<file path="src/rtl/serial_subtractor.sv">
// Bit-serial a - b, LSB first: one full-subtractor cell, a borrow flop and a
// three-state sequencer with a start/done handshake.
module serial_subtractor #(
    parameter int WIDTH = 8
) (
    input  logic             clk,
    input  logic             rst,
    input  logic             start,
    input  logic [WIDTH-1:0] a,
    input  logic [WIDTH-1:0] b,
    output logic             busy,
    output logic             done,
    output logic [WIDTH-1:0] diff,
    output logic             borrow_out
);
    localparam int CW = $clog2(WIDTH);

    typedef enum logic [1:0] {
        IDLE,
        SHIFT,
        DONE
    } state_e;

    state_e           state_q, state_d;
    logic [WIDTH-1:0] sa_q, sb_q, res_q, diff_q;
    logic [CW-1:0]    cnt_q;
    logic             bw_q, borrow_q;

    logic             x, y, d, bwn, last;
    logic [WIDTH-1:0] res_d;

    always_comb begin
        x     = sa_q[0];
        y     = sb_q[0];
        d     = x ^ y ^ bw_q;
        bwn   = (~x & y) | (~(x ^ y) & bw_q);
        last  = (cnt_q == CW'(WIDTH - 1));
        res_d = {d, res_q[WIDTH-1:1]};
    end

    always_comb begin
        state_d = state_q;
        unique case (state_q)
            IDLE:    if (start) state_d = SHIFT;
            SHIFT:   if (last) state_d = DONE;
            DONE:    state_d = IDLE;
            default: state_d = IDLE;
        endcase
    end

    always_ff @(posedge clk or posedge rst) begin
        if (rst) begin
            state_q  <= IDLE;
            sa_q     <= '0;
            sb_q     <= '0;
            res_q    <= '0;
            diff_q   <= '0;
            cnt_q    <= '0;
            bw_q     <= 1'b0;
            borrow_q <= 1'b0;
        end else begin
            state_q <= state_d;
            unique case (state_q)
                IDLE: begin
                    if (start) begin
                        sa_q  <= a;
                        sb_q  <= b;
                        bw_q  <= 1'b0;
                        cnt_q <= '0;
                    end
                end
                SHIFT: begin
                    res_q <= res_d;
                    sa_q  <= sa_q >> 1;
                    sb_q  <= sb_q >> 1;
                    bw_q  <= bwn;
                    cnt_q <= cnt_q + CW'(1);
                    // Result becomes visible only once all bits are in.
                    if (last) begin
                        diff_q   <= res_d;
                        borrow_q <= bwn;
                    end
                end
                default: ;
            endcase
        end
    end

    assign busy       = (state_q == SHIFT);
    assign done       = (state_q == DONE);
    assign diff       = diff_q;
    assign borrow_out = borrow_q;
endmodule
</file>
<file path="config.mk">
export PLATFORM = ihp-sg13g2
export DESIGN_NAME = serial_subtractor
export DESIGN_NICKNAME = d
export VERILOG_FILES = /design/src/rtl/serial_subtractor.sv
export SDC_FILE = /design/constraint.sdc
export NUM_CORES = 1
export LEC_CHECK = 0
export BUFFER_PORTS_ARGS = -buffer_cell sg13g2_buf_2
export CAP_MARGIN = 20
export CORE_ASPECT_RATIO = 1.2
export CORE_UTILIZATION = 40
export CTS_BUF_LIST = sg13g2_buf_8 sg13g2_buf_16
export DETAILED_ROUTE_END_ITERATION = 12
export SLEW_MARGIN = 20
export SYNTH_ARGS = -nofsm -noshare
export SYNTH_HDL_FRONTEND = slang
export SYNTH_SLANG_ARGS = --single-unit
</file>
<file path="constraint.sdc">
create_clock -name clk -period 2.3 [get_ports clk]
set_clock_uncertainty 0.1 [all_clocks]
set_input_delay 0.23 -clock clk [delete_from_list [all_inputs] [get_ports clk]]
set_output_delay 0.23 -clock clk [all_outputs]
set_load 0.05 [all_outputs]
</file>
# After elaboration in Yosys (flattened, before gate mapping)
# Index checks and enable logic that the tools add are counted.
[op_classes] addsub=1 eq_ne=5 muxes=11 n_bitwise=7 n_reduce_logical=5
[ops] operator="8-bit one-hot mux with 2 select lines" n=2
[ops] operator="8-bit 2-to-1 mux" n=2
[ops] operator="3-bit one-hot mux with 2 select lines" n=1
[ops] operator="2-bit AND reduction" n=3
[ops] operator="2-bit 2-to-1 mux" n=2
[ops] operator="2-bit one-hot mux with 2 select lines" n=1
[ops] operator="3-bit by 1-bit adder with 3-bit output, second input constant" n=1
[ops] operator="3-bit == test, second input constant" n=1
[ops] operator="3-bit 2-to-1 mux" n=1
[ops] operator="1-bit bitwise AND" n=2
[ops] operator="2-bit by 1-bit == test with 1-bit output, second input constant" n=1
[ops] operator="2-bit == test, second input constant" n=1
[ops] operator="2-bit zero test" n=1
[ops] operator="2-bit by 1-bit inequality test with 1-bit output, second input constant" n=1
[ops] operator="2-bit inequality test, second input constant" n=1
[ops] operator="1-bit NOT" n=2
[ops] operator="1-bit one-hot mux with 2 select lines" n=1
[ops] operator="2-bit nonzero test" n=1
[ops] operator="1-bit bitwise XOR" n=2
[ops] operator="1-bit 2-to-1 mux" n=1
[ops] operator="1-bit OR" n=1
[word_totals] regBits=39 output_inout_bits=11

# Depth between registers and ports, before layout
[logic_depth] ltp_word=5 depth_mapped=6

# Least setup slack after synthesis
# OpenSTA, ideal clock, no wires.
[synth_path] kind="reg-to-reg" start="register cnt_q[0]" end="register borrow_q, in the netlist borrow_out" setup_ns=0.123 arrival_time_ns=0.755 slack_ns=1.321 path_stages_with_launch=5 path_buffers=1 cell_sequence="dfrbpq_1 > nor2b_2 > and4_1 > buf_8 > mux2_1"
[synth_via] elab_chain_len=2
[synth_rtl] element="start: declaration" line="26" rtl="logic [CW-1:0] cnt_q;"
[synth_rtl] element="start signal: assignment" line="77" rtl="cnt_q <= cnt_q + CW'(1);"
[synth_rtl] element="3-bit == test" line="37" rtl="last = (cnt_q == CW'(WIDTH - 1));"
[synth_rtl] element="2-bit AND reduction (no source line)"
[synth_rtl] element="end signal: assignment" line="81" rtl="borrow_q <= bwn;"
[synth_rtl] element="end: declaration" line="27" rtl="logic bw_q, borrow_q;"
# No other way between the ends.
# A chain may end at the register's enable or synchronous reset.

# Worst setup path after layout
[layout_path] start="register state_q[0]" end="register sa_q[3]"
[layout_via] elab_chain_len=3
[layout_rtl] element="start: declaration" line="24" rtl="state_e state_q, state_d;"
[layout_rtl] element="start signal: assignment" line="62" rtl="state_q <= state_d;"
[layout_rtl] element="2-bit by 1-bit == test with 1-bit output or 2-bit zero test (tied branches)" line="63" rtl="unique case (state_q)"
[layout_rtl] element="2-bit nonzero test (no source line) or 2-bit inequality test (tied branches)"
[layout_rtl] element="2-bit AND reduction (no source line)"
[layout_rtl] element="end signal: assignment" line="74" rtl="sa_q <= sa_q >> 1;"
[layout_rtl] element="end: declaration" line="25" rtl="logic [WIDTH-1:0] sa_q, sb_q, res_q, diff_q;"
# Parallel ways exist; a longest one is shown, timed or not.

==> metrics <==
area share of xor/xnor cells in the synthesized design 0.9276%; crit path buf inv count 2; Compound-Gate Fraction of Synth Area 3.069%; Peak VDD IR 0.003889 V; first-pass GRT wire length 7.394 mm; slew margin rel. 84.72%; LEAKAGE 272.4 nW; Fillers 439; RSZ-0062 raised after global routing no; multi-input logic area 1078 um^2; Clock Path Buffers 2; most frequent cells in the layout dfrbpq_1 (38), mux2_1 (36), buf_2 (30); HP Class in2reg; Area Growth Syn to Fin 13.68%; largest family of logic cells by synthesized area multiplexers; Crit path max-delay family buffers and inverters; vias in the first global route 1118; routed length on Metal4 approximately 24 um; minimum clock period 1402 ps; Levels on crit path 4; CP max FO 8; max-slew violations 0; Clock Latency Late Sink around 170 ps; Starting Density 41.32%; max-cap violations 0; 1st-iter DRT viols 27; combinational cell fraction of total power 29.2%; grt ovf 0; simple-gate share of the synthesized area under 10%; via count 996; Worst setup SP type register; # Post-CTS Setup Buffers 0; wire length on Metal3 2.069 mm; Final Hold Fails 0; Final ANT Viol Nets 0; wire length on Metal2 2.497 mm; CP Class reg2reg; Worst-path clk slew 30 ps; # DRC 0; Final period util 60.94%; leading cell type in the layout, fill and taps excluded dfrbpq_1; internal power component slightly above 2 mW; net switching fraction of the power about 24%; largest net degree at the start of global routing 9; mux cell area share after synthesis 26.61%; Clock power frac approximately 17%; Hold-fix buffers, CTS 0; share of layout cells above drive strength 1 between 30 and 40%; Net Switching 0.6541 mW; Worst Path Arrival 1350 ps; full die area 15270 um^2; Setup WS post-layout 898.5 ps; post-CTS sizing 0; clk sinks 38; Max Clk Rate 713.5 MHz; R2R setup slack 900 ps; H-tree depth 3; CTS tree done; most frequent cell on the critical path buf_1; outcome complete, no violations; Netlist cell types 21; CP Cell Sequence o21ai_1 > buf_1 > buf_1 > mux2_1; IO Count 30; PD cells between 700 and 800 nW/um^2; GRT Util Overall 4.543%; die width 115.8 um; slowest stage delay, CP about 350 ps; Reg power frac between 50% and 60%; register area share after synthesis 59.48%; vias per cell 5.964; sequential cell area around 1900 um^2; pre-CTS WS 865.4 ps; post-DR wirelength/cell roughly 27 um; hpwl dp 3.527 mm; Worst Reg-to-Reg Cells 4; actual slew at the worst max-slew pin 383.2 ps; nets roughly 190; Die Ht ~130 um; netlist area before placement roughly 3100 um^2; site row count 25; Core ar. 7575 um^2; Root Buffer buf_8; initial antenna violation count 0; setup violators final 0; synthesized net count 140; FF+latch count, synth 38; Synth Instances 121; routability cong. between 0.4 and 0.5; max-fanout violation count 0; worst hold path stage count 3; final setup TNS 0 ps; synthesis warning total 1; Worst Path Required 2250 ps; TAP cells 0; TritonCTS Buffers 9; slowest CP cell o21ai_1; mean post-synth cell area about 26 um^2; Total Routed Length 4.591 mm; Detailed Routing Iterations Pass 1 4; Antenna Cells 0; CP Capture Type register; Port Buffers 29
## worst paths after layout
check,startpoint,to
worst max-delay path,state_q[0]$_DFFE_PP0P_,sa_q[3]$_DFFE_PP0P_
max in group asynchronous,rst,sb_q[3]$_DFFE_PP0P_
worst min register to register,bw_q$_DFFE_PP0P_,bw_q$_DFFE_PP0P_
worst max register to register,state_q[0]$_DFFE_PP0P_,sa_q[3]$_DFFE_PP0P_
worst min-delay path,b[7],sb_q[7]$_DFFE_PP0P_
min in group asynchronous,rst,sa_q[0]$_DFFE_PP0P_
## metal layers
layer / share of wire (%) / GRT usage [%]
Metal3: 45 / 7.457
Metal4: 0.52 / 0
Metal2: 54 / 11.21
Metal5: 0 / 0
## metrics by stage
step	power, mW	instances	hold slack (ps)	util, %	area (um^2)
2_1_floorplan	2.127	121	181.4	-	3130
3_3_place_gp	2.215	156	199.6	44.02	3335
3_5_place_dp	2.248	156	204.3	44.02	3335
4_1_cts	2.712	167	133.6	46.97	3558
5_1_grt	2.816	167	145.1	46.97	3558
6_report	2.687	167	138.1	46.97	3558
## flip-flops by register name, indices dropped and copies added, names as in the netlist
| signal | flops |
|---|---|
| sb_q | 8 |
| sa_q | 8 |
| bw_q | 1 |
| diff | 8 |
| state_q | 2 |
| res_q | 7 |
| borrow_out | 1 |
| cnt_q | 3 |
## synthesized netlist by cell type
library cell,n,area [um^2]
nor2_1,1,7.258
nand3_1,1,9.072
and4_1,1,14.52
a22oi_1,3,32.55
buf_8,4,94.35
nand2b_2,1,14.52
inv_2,1,7.258
xnor2_1,2,29.03
inv_1,8,43.55
mux2_2,9,179.6
dfrbpq_1,38,1862
nand4_1,1,10.89
nor3_1,1,9.072
nand2_1,2,14.52
nand2b_1,1,9.072
nor2b_1,2,18.14
buf_16,1,45.36
nor2b_2,1,12.70
mux2_1,36,653.2
o21ai_1,5,45.36
a21oi_1,2,18.14
## layout make-up
class | count | area share (%)
timing repair buffer | 40 | 9.689
clock inverter | 2 | 0.3060
sequential | 38 | 52.32
multi-input combinational | 69 | 30.29
inverter | 9 | 1.428
clock buffer | 9 | 5.966
## power by group through the flow
stage / Combinational, mW / Clock (mW) / Sequential (mW)
global placement: 0.774 / 0 / 1.44
floorplan: 0.593 / 0 / 1.53
CTS: 0.794 / 0.468 / 1.45
global route: 0.845 / 0.496 / 1.47
detailed placement: 0.796 / 0 / 1.45
finish: 0.784 / 0.459 / 1.44
## worst register-to-register path: cells and delay by family, from the launching register on
family | cells | stage delay, ps
mux | 1 | 180
flops | 1 | 230
compound gates | 1 | 350
buf+inv | 2 | 420
## cell families after synthesis
logic type | after synthesis
mux | 45
flops | 38
buf+inv | 14
simple gates | 12
compound gates | 10
xor+xnor | 2
No activity file was read; power rests on OpenSTA's default activity.
